<file path="config.mk">
export PLATFORM = ihp-sg13g2
export DESIGN_NAME = matmul_sequencer
export DESIGN_NICKNAME = d
export VERILOG_FILES = /design/src/rtl/matmul_pkg.sv /design/src/rtl/seq_onehot9_decoder.sv /design/src/rtl/matmul_sequencer.sv
export SDC_FILE = /design/constraint.sdc
export NUM_CORES = 1
export LEC_CHECK = 0
export BUFFER_PORTS_ARGS = -buffer_cell sg13g2_buf_2
export CORE_MARGIN = 18
export CORE_UTILIZATION = 37
export CTS_BUF_LIST = sg13g2_buf_16
export DETAILED_ROUTE_END_ITERATION = 8
export GPL_TIMING_DRIVEN = 0
export PLACE_DENSITY = 0.61
export SLEW_MARGIN = 25
export SYNTH_ARGS = -nofsm -noshare
export SYNTH_HDL_FRONTEND = slang
export SYNTH_SLANG_ARGS = --single-unit
</file>
<file path="constraint.sdc">
create_clock -name ic -period 1 [get_ports ic]
set_input_delay 0.1 -clock ic [delete_from_list [all_inputs] [get_ports ic]]
set_output_delay 0.1 -clock ic [all_outputs]
set_load 0.01 [all_outputs]
</file>
<file path="src/rtl/matmul_pkg.sv">
// Shared types and constants for the 3x3 matrix-multiply control sequencer.
// Holds the FSM state type, operand/result geometry and step-to-(row,col) helpers.
package matmul_pkg;

    localparam int DIM        = 3;
    localparam int N_OPERANDS = 18;
    localparam int N_RESULTS  = 9;
    localparam int LD_ADDR_W  = 5;
    localparam int RES_ADDR_W = 4;
    localparam int RD_SEL_W   = 9;

    typedef enum logic [1:0] {
        ST_IDLE    = 2'd0,
        ST_LOAD    = 2'd1,
        ST_COMPUTE = 2'd2,
        ST_DONE    = 2'd3
    } state_e;

    localparam logic [LD_ADDR_W-1:0]  LAST_OPERAND = LD_ADDR_W'(N_OPERANDS - 1);
    localparam logic [RES_ADDR_W-1:0] LAST_RESULT  = RES_ADDR_W'(N_RESULTS - 1);

    // Result index is row-major over a DIM x DIM grid.
    function automatic logic [1:0] step_row(input logic [RES_ADDR_W-1:0] step);
        logic [1:0] row;
        case (step)
            4'd0, 4'd1, 4'd2: row = 2'd0;
            4'd3, 4'd4, 4'd5: row = 2'd1;
            default:          row = 2'd2;
        endcase
        return row;
    endfunction

    function automatic logic [1:0] step_col(input logic [RES_ADDR_W-1:0] step);
        logic [1:0] col;
        case (step)
            4'd0, 4'd3, 4'd6: col = 2'd0;
            4'd1, 4'd4, 4'd7: col = 2'd1;
            default:          col = 2'd2;
        endcase
        return col;
    endfunction

endpackage

</file>
<file path="src/rtl/seq_onehot9_decoder.sv">
// Readout decoder: 4-bit result index plus enable to a one-hot output enable,
// flagging indices beyond the last result register.
module seq_onehot9_decoder
    import matmul_pkg::*;
(
    input  logic [RES_ADDR_W-1:0] idx_i,
    input  logic                  en_i,
    output logic [RD_SEL_W-1:0]   onehot_o,
    output logic                  oor_o
);

    // Decode index when enabled; out-of-range indices raise the flag instead.
    always_comb begin
        onehot_o = 9'd0;
        oor_o    = 1'b0;
        if (en_i) begin
            if (idx_i <= LAST_RESULT) begin
                onehot_o = 9'd1 << idx_i;
            end else begin
                oor_o = 1'b1;
            end
        end else begin
            onehot_o = 9'd0;
            oor_o    = 1'b0;
        end
    end

endmodule

</file>
<file path="src/rtl/matmul_sequencer.sv">
// Control sequencer for a 3x3 matrix multiply: loads 18 operand nibbles,
// steps 9 result writes, then serves one-hot readout in DONE.
module matmul_sequencer
    import matmul_pkg::*;
(
    input  logic                  ic,
    input  logic                  mr,
    input  logic                  en,
    input  logic                  start,
    input  logic                  abort,
    input  logic                  in_valid,
    output logic                  in_ready,
    output logic                  ld_we,
    output logic [LD_ADDR_W-1:0]  ld_addr,
    output logic [1:0]            row_sel,
    output logic [1:0]            col_sel,
    output logic                  res_we,
    output logic [RES_ADDR_W-1:0] res_addr,
    output logic                  busy,
    output logic                  done,
    input  logic                  rd_en,
    input  logic [RES_ADDR_W-1:0] rd_addr,
    output logic [RD_SEL_W-1:0]   rd_sel,
    output logic                  rd_err
);

    state_e                  state_q, state_d;
    logic [LD_ADDR_W-1:0]    cnt_q, cnt_d;
    logic [RES_ADDR_W-1:0]   step_q, step_d;

    // Next-state logic; en=0 holds everything and abort outranks start.
    always_comb begin
        state_d = state_q;
        cnt_d   = cnt_q;
        step_d  = step_q;
        if (en) begin
            if (abort) begin
                state_d = ST_IDLE;
                cnt_d   = 5'd0;
                step_d  = 4'd0;
            end else begin
                case (state_q)
                    ST_IDLE, ST_DONE: begin
                        if (start) begin
                            state_d = ST_LOAD;
                            cnt_d   = 5'd0;
                            step_d  = 4'd0;
                        end else begin
                            state_d = state_q;
                        end
                    end
                    ST_LOAD: begin
                        if (in_valid) begin
                            if (cnt_q == LAST_OPERAND) begin
                                state_d = ST_COMPUTE;
                                step_d  = 4'd0;
                            end else begin
                                cnt_d = cnt_q + 5'd1;
                            end
                        end else begin
                            cnt_d = cnt_q;
                        end
                    end
                    ST_COMPUTE: begin
                        if (step_q == LAST_RESULT) begin
                            state_d = ST_DONE;
                        end else begin
                            step_d = step_q + 4'd1;
                        end
                    end
                    default: begin
                        state_d = ST_IDLE;
                        cnt_d   = 5'd0;
                        step_d  = 4'd0;
                    end
                endcase
            end
        end else begin
            state_d = state_q;
        end
    end

    // State and counter registers with synchronous active-low master reset.
    always_ff @(posedge ic) begin
        if (!mr) begin
            state_q <= ST_IDLE;
            cnt_q   <= 5'd0;
            step_q  <= 4'd0;
        end else begin
            state_q <= state_d;
            cnt_q   <= cnt_d;
            step_q  <= step_d;
        end
    end

    // Strobes are combinational so the write lands in the accepting cycle.
    assign in_ready = en & (state_q == ST_LOAD);
    assign ld_we    = in_ready & in_valid & ~abort;
    assign res_we   = en & (state_q == ST_COMPUTE) & ~abort;
    assign ld_addr  = cnt_q;
    assign res_addr = step_q;
    assign row_sel  = step_row(step_q);
    assign col_sel  = step_col(step_q);
    assign busy     = (state_q == ST_LOAD) | (state_q == ST_COMPUTE);
    assign done     = (state_q == ST_DONE);

    seq_onehot9_decoder u_rd_dec (
        .idx_i    (rd_addr),
        .en_i     (rd_en & en & (state_q == ST_DONE)),
        .onehot_o (rd_sel),
        .oor_o    (rd_err)
    );

endmodule

</file>
==> results of run 1 <==
-- layer usage --
layer	vias to the layer above	GRT usage [%]	routed length, um
Metal5	-	0	0
Metal4	0	0	50
Metal2	514	16.3	2880
Metal3	12	7.78	1560
Metal1	611	-	-
-- how the worst max path moves through the flow --
stage | to | cells after the start
finish | rd_sel[6] | 6
global route | rd_sel[6] | 6
CTS | rd_sel[6] | 7
detailed placement | res_addr[3]$_SDFFE_PN0P_ | 7
global placement | res_addr[3]$_SDFFE_PN0P_ | 6
floorplan | res_addr[3]$_SDFFE_PN0P_ | 6
-- cell type report --
type | count | area, um2 | area share [%]
multi-input combinational | 101 | 1110 | 43.2
clock buffer | 3 | 136 | 5.28
timing repair buffer | 69 | 602 | 23.4
inverter | 9 | 54.4 | 2.11
clock inverter | 1 | 5.44 | 0.211
tie | 11 | 79.8 | 3.10
buffer | 3 | 36.3 | 1.41
sequential | 11 | 548 | 21.3
-- worst max-delay path, stage by stage (launching register included) --
cell and delay, ns:
dfrbpq_2 0.21, and2_1 0.11, nand3_1 0.13, nor2_2 0.10, nand2_2 0.11, nor3_2 0.08, buf_2 0.11
-- logic make-up after synthesis --
kind of cell,after synthesis,synth area share [%]
and+or+nand+nor,71,41.7
AOI/OAI and AO/OA,29,16.4
buffers and inverters,14,8.23
DFF,11,32.2
muxes,1,1.08
other,1,0.433
-- report_power, final --
group | switching [uW] | internal [uW]
registers | 3.37 | 603
logic | 72.6 | 51.0
clock network | 146 | 440
total | 222 | 1090
-- stage by stage --
stage	cells	TNS (ns)	hold slack [ns]	cell area (um2)
5_1_grt	208	-1.65	0.269	2580
6_report	208	-0.442	0.243	2580
4_1_cts	202	-0.995	0.235	2500
3_3_place_gp	174	-0.315	0.294	2080
3_5_place_dp	179	-3.46	0.299	2120
2_1_floorplan	137	0	0.239	1750
-- registers in the layout, summed over array words and instances, names as in the netlist --
name	flops
ld_addr	5
state_q	2
res_addr	4
-- layout by cell type, fill, tap and decap left out, drive strengths merged, types with 2 or more instances in the layout --
master  count
nor3       11
inv        10
o21ai      12
nor4        6
a21oi      14
and2        5
nand2      15
dfrbpq     11
nand3b      2
nand3       5
buf        75
nand4       4
nor2b       5
nor2        8
and3        2
tiehi      11
nand2b      6
-- timing repair --
item                                    CTS  global route
setup buffers                            21             8
endpoints found under the setup margin   23            26
resized for setup                        22            17
pin swaps                                17            15
hold buffers                              0             0
==> impl_metrics.yaml, run 1 <==
drt:
  route.vias.total: 1137
  drtIter0Drc: 78
  drt_wl_total_um: 4490
  drcViolationCount: 0
  dr.pass1.iters: 4
  postRouteAntennaNets: 0
  wl_per_cell_um: 21.6
  viasPerCell: 5.47
worst_setup_path:
  timing.rr.start: "state_q[1]$_SDFFE_PN0P_"
  worst_ep_required_time_ns: 0.90
  critPathLaunch: "state_q[0]$_SDFFE_PN0P_"
  rr_endpoint: "ld_addr[2]$_SDFFE_PN0P_"
  critPathCaptureType: "output port"
  arrival_ns: 0.96
  crit_type: "reg -> out"
  reg2regPathDepth: 5
  crit_path_start_kind: "flop"
  ff2ff_setup_slack_ns: -0.02
  cp_max_fo: 6
floorplanning:
  dieArea_um2: 10700
  rows: 17
  core_um2: 4290
  ios: 39
  die_h_um: 103
  die_x_um: 103
  floorplan.initialDensity_pct: 39.1
  taps: 0
global_routing:
  grt_use_total_pct: 5.73
  grt_max_degree: 9
  grt_antenna_before_repair: 0
  grt_pass1_wl_um: 6860
  grt.overflow.total: 0
  grt_pass1_vias: 1079
clock_network:
  htreeDepth: 1
  cts-buffers-inserted: 3
  clock-sinks: 11
  clkTransAtPathRegs_ns: 0.02
  clockRootBuffer: "buf_16"
  tritoncts: "done"
  clk_latency_ns: 0.12
  cts.path.max_buffers: 2
yosys:
  synth_most_common_cell: "nand2_1"
  syn_inst: 127
  ys.flop_type: "dfrbpq_1"
  synth_top_area_cell: "dfrbpq_1"
  yosysWarnings: 1
  ys_seq_area_share_pct: 32.2
  synth.area.top_cells: "dfrbpq_1 (32%), a21oi_1 (7.6%), nand2_1 (6.5%), o21ai_1 (6.5%), nor3_1 (4.3%)"
  yosys.area.top_type_share_pct: 32.2
  ys_seq_elements: 11
  syn_area_um2: 1670
  avgSynthCellArea_um2: 13.2
  synth_cell_type_count: 30
  yosys-top-cells-count: "nand2_1 (15), a21oi_1 (14), o21ai_1 (12)"
place:
  gp_congestion: 0.451
  place_ws_ns: -0.270
  io_buffers: 37
  hpwl_um: 3140
min_path:
  hold_start: "mr"
  hold_path_class: "in -> reg"
  hold_end: "ld_addr[2]$_SDFFE_PN0P_"
  hold_depth: 4
timing:
  setup_viol: 12
  slew_headroom_pct: 91.1
  drv_fanout: 0
  period_share_pct: 106
  hold_viol_final: 0
  min_period_ns: 1.06
  rsz0062_at_grt: "true"
  worst_slack_ns: -0.0649
  fin_skew_ns: 0.000420
  slew_violations: 0
  max_freq_mhz: 939
  tightestPinTransition_ns: 0.223
layout:
  nets: 220
  drive_gt1_share_pct: 41.3
  antennaDiodeCount: 0
  utilization_pct: 60.1
  fillers: 251
  syn_to_final_growth_pct: 53.8
power_and_ir_drop:
  total_leakage_power_uw: 0.121
  vdd_drop_max_uv: 7650
  finalPower_uw: 1320
  powerDensity_nw_per_um2: 511
job:
  maxCapViolations: 0
outcome:
  violations: "negative setup slack"
  status: "complete, but fails checks"
Power figures use the tool's default switching activity.
==> run 2, diff against run 1 <==
==> constraint.sdc (replaced) <==
create_clock -name ic -period 1.3 [get_ports ic]
set_input_delay 0.13 -clock ic [delete_from_list [all_inputs] [get_ports ic]]
set_output_delay 0.13 -clock ic [all_outputs]
set_load 0.01 [all_outputs]
==> run 2 against run 1 <==
Effect of this change:
- the flow now finishes without violations
- utilization is 5.5 points lower
- die area stayed put
- register-to-register slack better by 0.15 ns
- sequential share of layout area is 1.8 points higher
- wire length is 13% lower
- combinational power is 38% lower
==> impl_metrics.yaml, run 2 (same netlist as run 1, synthesis figures left out) <==
power_and_ir_drop:
  powerDensity_nw_per_um2: 422
  netSwitchingPower_uw: 157
  vdd_drop_max_uv: 5060
  power_frac_seq_pct: 47.1
  total_leakage_power_uw: 0.133
  finalPower_uw: 987
  combPwrFrac_pct: 7.8
  sw_frac_of_total_pct: 15.9
  clkPwrFrac_pct: 45.1
  internal_power_uw: 831
global_routing:
  grt_use_metal4_pct: 0
  top_usage_layer: "Metal2"
  metal2_usage_pct: 14.3
  grt_pass1_wl_um: 6040
  grt_use_total_pct: 5.07
  grt_max_degree: 9
  grt_antenna_before_repair: 0
  grt.overflow.total: 0
  metal3_usage_pct: 6.99
  grt_pass1_vias: 970
floorplanning:
  ios: 39
  die_h_um: 103
  taps: 0
  core_um2: 4290
  rows: 17
  die_x_um: 103
  dieArea_um2: 10700
  floorplan.initialDensity_pct: 39.1
timing:
  period_share_pct: 95.4
  worst_slack_ns: 0.0602
  slew_headroom_pct: 88.2
  max_freq_mhz: 807
  fin_tns_setup_ns: 0
  hold_viol_final: 0
  slew_violations: 0
  fin_skew_ns: 0.000408
  setup_viol: 0
  tightestPinTransition_ns: 0.295
  min_period_ns: 1.24
  drv_fanout: 0
worst_setup_path:
  cp_max_fo: 8
  arrival_ns: 1.11
  cpMostUsedCell: "buf_8"
  crit_type: "reg -> out"
  critPathMaxStageDelay_ns: 0.18
  crit_path_start_kind: "flop"
  path_cells: "buf_8 > buf_8 > and2_2 > nand3_1 > nor2_2 > nand2_2 > nor3_2 > buf_2"
  worst_ep_required_time_ns: 1.17
  crit_path_top_delay_cell: "dfrbpq_1"
  critPathCaptureType: "output port"
drt:
  route.vias.total: 1018
  drt_wl_total_um: 3930
  drcViolationCount: 0
  drtIter0Drc: 40
  dr.pass1.iters: 4
  postRouteAntennaNets: 0
  viasPerCell: 5.47
  wl_per_cell_um: 21.1
layout:
  layout_commonest_cell: "buf_2"
  multi_input_area_um2: 1030
  stdcell_count: 186
  nets: 198
  final-seq-area_um2: 539
  largest_reg_flops: 5
  drive_gt1_share_pct: 33.9
  syn_to_final_growth_pct: 39.8
  fillers: 265
  layout_common_cells: "buf_2 (39), nand2_1 (14), a21oi_1 (14)"
  antennaDiodeCount: 0
place:
  dp.cells: 179
  io_buffers: 37
  place_ws_ns: 0.0299
  gp_congestion: 0.451
  hpwl_um: 3140
clock_network:
  tritoncts: "done"
  htreeDepth: 1
  cts.path.max_buffers: 2
  clk_latency_ns: 0.12
  cts_hold_buf: 0
  clkTransAtPathRegs_ns: 0.02
  cts-buffers-inserted: 3
  clockRootBuffer: "buf_16"
  clock-sinks: 11
outcome:
  status: "finished clean"
job:
  maxCapViolations: 0
min_path:
  hold_path_class: "in -> reg"
==> run 2: changes by cell type in the layout (fill, tap and decap cells not counted), moves of 4 or more <==
cell	change
nor2b_2	-4
buf_2	-4
nor2b_1	+4
a21oi_1	+4
a21oi_2	-4
dfrbpq_2	-5
buf_1	-19
dfrbpq_1	+5
==> run 2: through the flow <==
step / hold slack, ns / instance area [um2] / utilization, %
finish: 0.271 / 2340 / 54.6
detailed placement: 0.299 / 2120 / 49.4
CTS: 0.265 / 2280 / 53.1
global placement: 0.294 / 2080 / 48.6
global route: 0.293 / 2340 / 54.6
floorplan: 0.299 / 1750 / -
==> run 2: power by group through the flow <==
stage	clock (uW)	combinational (uW)	sequential (uW)
after CTS	455	75.5	465
after detailed placement	0	74.6	468
after floorplan	0	44.6	468
after global placement	0	72.0	468
after global routing	465	87.2	465
final	445	77.1	465
==> run 2: repair_timing <==
action	4_1_cts	5_1_grt
setup buffers	0	3
setup endpoints to repair	7	12
gates resized for setup	4	7
pin swaps	0	6
==> run 2: per-layer routing <==
metal,vias up,wire (um)
Metal1,563,-
Metal2,445,2440
Metal3,10,1420
Metal4,0,63
Metal5,-,0
==> run 2: worst max-delay path, delay by kind of cell, from the launching register on <==
| kind | cells | cell delay (ns) |
|---|---|---|
| buffers and inverters | 3 | 0.24 |
| DFF | 1 | 0.18 |
| and+or+nand+nor | 5 | 0.55 |
==> run 2: final cells by class <==
class / instances / area share (%)
multi-input cells: 101 / 44.0
flip-flops and latches: 11 / 23.0
repair buffers: 45 / 17.7
clock buffers: 3 / 5.81
plain buffers: 5 / 3.57
tie cells: 11 / 3.41
inverters: 9 / 2.33
clock inverters: 1 / 0.233
==> run 2: worst paths after layout <==
path | startpoint | end | slack [ns] | cells past startpoint
setup / recovery | state_q[1]$_SDFFE_PN0P_ | rd_sel[6] | 0.06 | 8
hold / removal | mr | ld_addr[2]$_SDFFE_PN0P_ | 0.27 | 4
setup reg to reg | ld_addr[0]$_SDFFE_PN0P_ | res_addr[3]$_SDFFE_PN0P_ | 0.13 | 8
hold reg to reg | ld_addr[4]$_SDFFE_PN0P_ | ld_addr[4]$_SDFFE_PN0P_ | 0.30 | 1
==> run 3, diff against run 2 <==
==> constraint.sdc (replaced) <==
create_clock -name ic -period 1.31 [get_ports ic]
set_input_delay 0.131 -clock ic [delete_from_list [all_inputs] [get_ports ic]]
set_output_delay 0.131 -clock ic [all_outputs]
set_load 0.01 [all_outputs]
==> run 3 against run 2 <==
Effect of this change:
- wire length fell by 1.2%
- flip-flop and latch count did not move
- critical path depth fell by 1
- setup slack got worse by 0.055 ns
- clock-buffer cell count did not move
==> impl_metrics.yaml, run 3 (same netlist as run 1, synthesis figures left out) <==
outcome:
  status: "finished clean"
layout:
  layout_commonest_cell: "buf_2"
  layout_common_cells: "buf_2 (40), nand2_1 (14), a21oi_1 (14)"
  syn_to_final_growth_pct: 36.4
  largest_reg_flops: 5
  drive_gt1_share_pct: 30.8
  antennaDiodeCount: 0
  design_area_um2: 2280
  nets: 197
drt:
  route.vias.total: 1019
  wl_per_cell_um: 21.0
  viasPerCell: 5.51
  wl_metal4_um: 65
  drt_wl_total_um: 3880
  dr.pass1.iters: 4
  postRouteAntennaNets: 0
  metal3_length_um: 1420
  drtIter0Drc: 38
  wl_metal2_um: 2390
  drcViolationCount: 0
worst_setup_path:
  worst_ep_required_time_ns: 1.18
  path_cells: "buf_8 > buf_2 > and2_1 > nand3_1 > nor3_1 > and3_1 > buf_2"
  crit_type: "reg -> out"
  crit_path_top_delay_cell: "dfrbpq_1"
  critPathCaptureType: "output port"
  crit_path_start_kind: "flop"
  cpMostUsedCell: "buf_2"
  arrival_ns: 1.17
  critPathMaxStageDelay_ns: 0.18
  cp_max_fo: 8
timing:
  period_share_pct: 99.6
  fin_skew_ns: 0.000454
  tightestPinTransition_ns: 0.295
  setup_viol: 0
  min_period_ns: 1.30
  hold_viol_final: 0
  drv_fanout: 0
  max_freq_mhz: 766
  rsz0062_at_grt: "true"
  slew_violations: 0
  slew_headroom_pct: 88.2
place:
  io_buffers: 37
  place_area_um2: 2120
  hpwl_um: 3140
  gp_congestion: 0.451
global_routing:
  grt_max_degree: 9
  top_usage_layer: "Metal2"
  grt_pass1_wl_um: 6000
  metal2_usage_pct: 14.2
  grt_use_total_pct: 5.04
  grt.overflow.total: 0
  metal3_usage_pct: 6.96
  grt_use_metal4_pct: 0
  grt_pass1_vias: 962
  grt_antenna_before_repair: 0
clock_network:
  htreeDepth: 1
  clockRootBuffer: "buf_16"
  cts_hold_buf: 0
  clock-sinks: 11
  cts-buffers-inserted: 3
  cts.path.max_buffers: 2
  clkTransAtPathRegs_ns: 0.02
  clk_latency_ns: 0.12
  tritoncts: "done"
floorplanning:
  dieArea_um2: 10700
  taps: 0
  rows: 17
  die_h_um: 103
  die_x_um: 103
  core_um2: 4290
  floorplan.initialDensity_pct: 39.1
  ios: 39
power_and_ir_drop:
  finalPower_uw: 979
  powerDensity_nw_per_um2: 428
  vdd_drop_max_uv: 5020
  total_leakage_power_uw: 0.136
min_path:
  hold_path_class: "in -> reg"
job:
  maxCapViolations: 0
run 3: changes by cell type in the layout (fill, tap and decap cells not counted):
cell and change:
buf_1 -1, buf_8 -1, and2_1 +1, and2_2 -1
buf_2 +1, nor3_2 -4, nor2_1 +1, nor2_2 -1
nor3_1 +4
run 3: timing repair:
| action | in CTS | in global routing |
|---|---|---|
| gates cloned | 0 | 0 |
| pin swaps | 0 | 2 |
| endpoints found under the setup margin | 7 | 12 |
| endpoints found under the hold margin | 0 | 0 |
| gates resized for setup | 2 | 1 |
| setup buffers | 0 | 2 |
run 3: path summary, 6_finish.rpt:
path / cells after the start / slack [ns] / endpoint / start
worst max-delay path: 7 / 0.005 / rd_sel[2] / state_q[1]$_SDFFE_PN0P_
worst min-delay path: 4 / 0.27 / ld_addr[2]$_SDFFE_PN0P_ / mr
worst max register to register: 8 / 0.14 / res_addr[3]$_SDFFE_PN0P_ / ld_addr[0]$_SDFFE_PN0P_
worst min register to register: 1 / 0.30 / ld_addr[4]$_SDFFE_PN0P_ / ld_addr[4]$_SDFFE_PN0P_
run 3: where the power goes:
group	switching, uW	total, uW	internal [uW]
Clock	107	442	335
Sequential	2.40	462	459
Combinational	45.2	74.8	29.6
Total	154	979	824
run 3: critical path, delay by kind of cell, from the launching register on:
| kind | cells | cell delay [ns] |
|---|---|---|
| DFF | 1 | 0.18 |
| buffers and inverters | 3 | 0.27 |
| and+or+nand+nor | 4 | 0.60 |
run 3: area by class of cell:
class	instances	area [um2]
Timing Repair Buffer	44	392
Buffer	5	83.5
Clock buffer	3	136
Fill cell	271	2000
Inverter	9	54.4
Tie cell	11	79.8
Sequential cell	11	539
Clock inverter	1	5.44
Multi-Input combinational cell	101	994
run 3: per-stage QoR:
stage | instances | hold WS (ns) | utilization, % | TNS (ns) | setup slack, ns
after floorplan | 137 | 0.301 | - | 0 | 0.335
after global placement | 174 | 0.294 | 48.6 | 0 | 0.204
after detailed placement | 179 | 0.299 | 49.4 | 0 | 0.0399
after CTS | 183 | 0.266 | 52.9 | 0 | 0.00163
after global routing | 185 | 0.294 | 53.3 | -0.351 | -0.0750
final | 185 | 0.273 | 53.3 | 0 | 0.00517
run 3: layer usage:
layer / vias to the layer above / share of wire (%)
Metal5: - / 0
Metal4: 0 / 1.7
Metal1: 563 / -
Metal2: 442 / 62
Metal3: 14 / 37
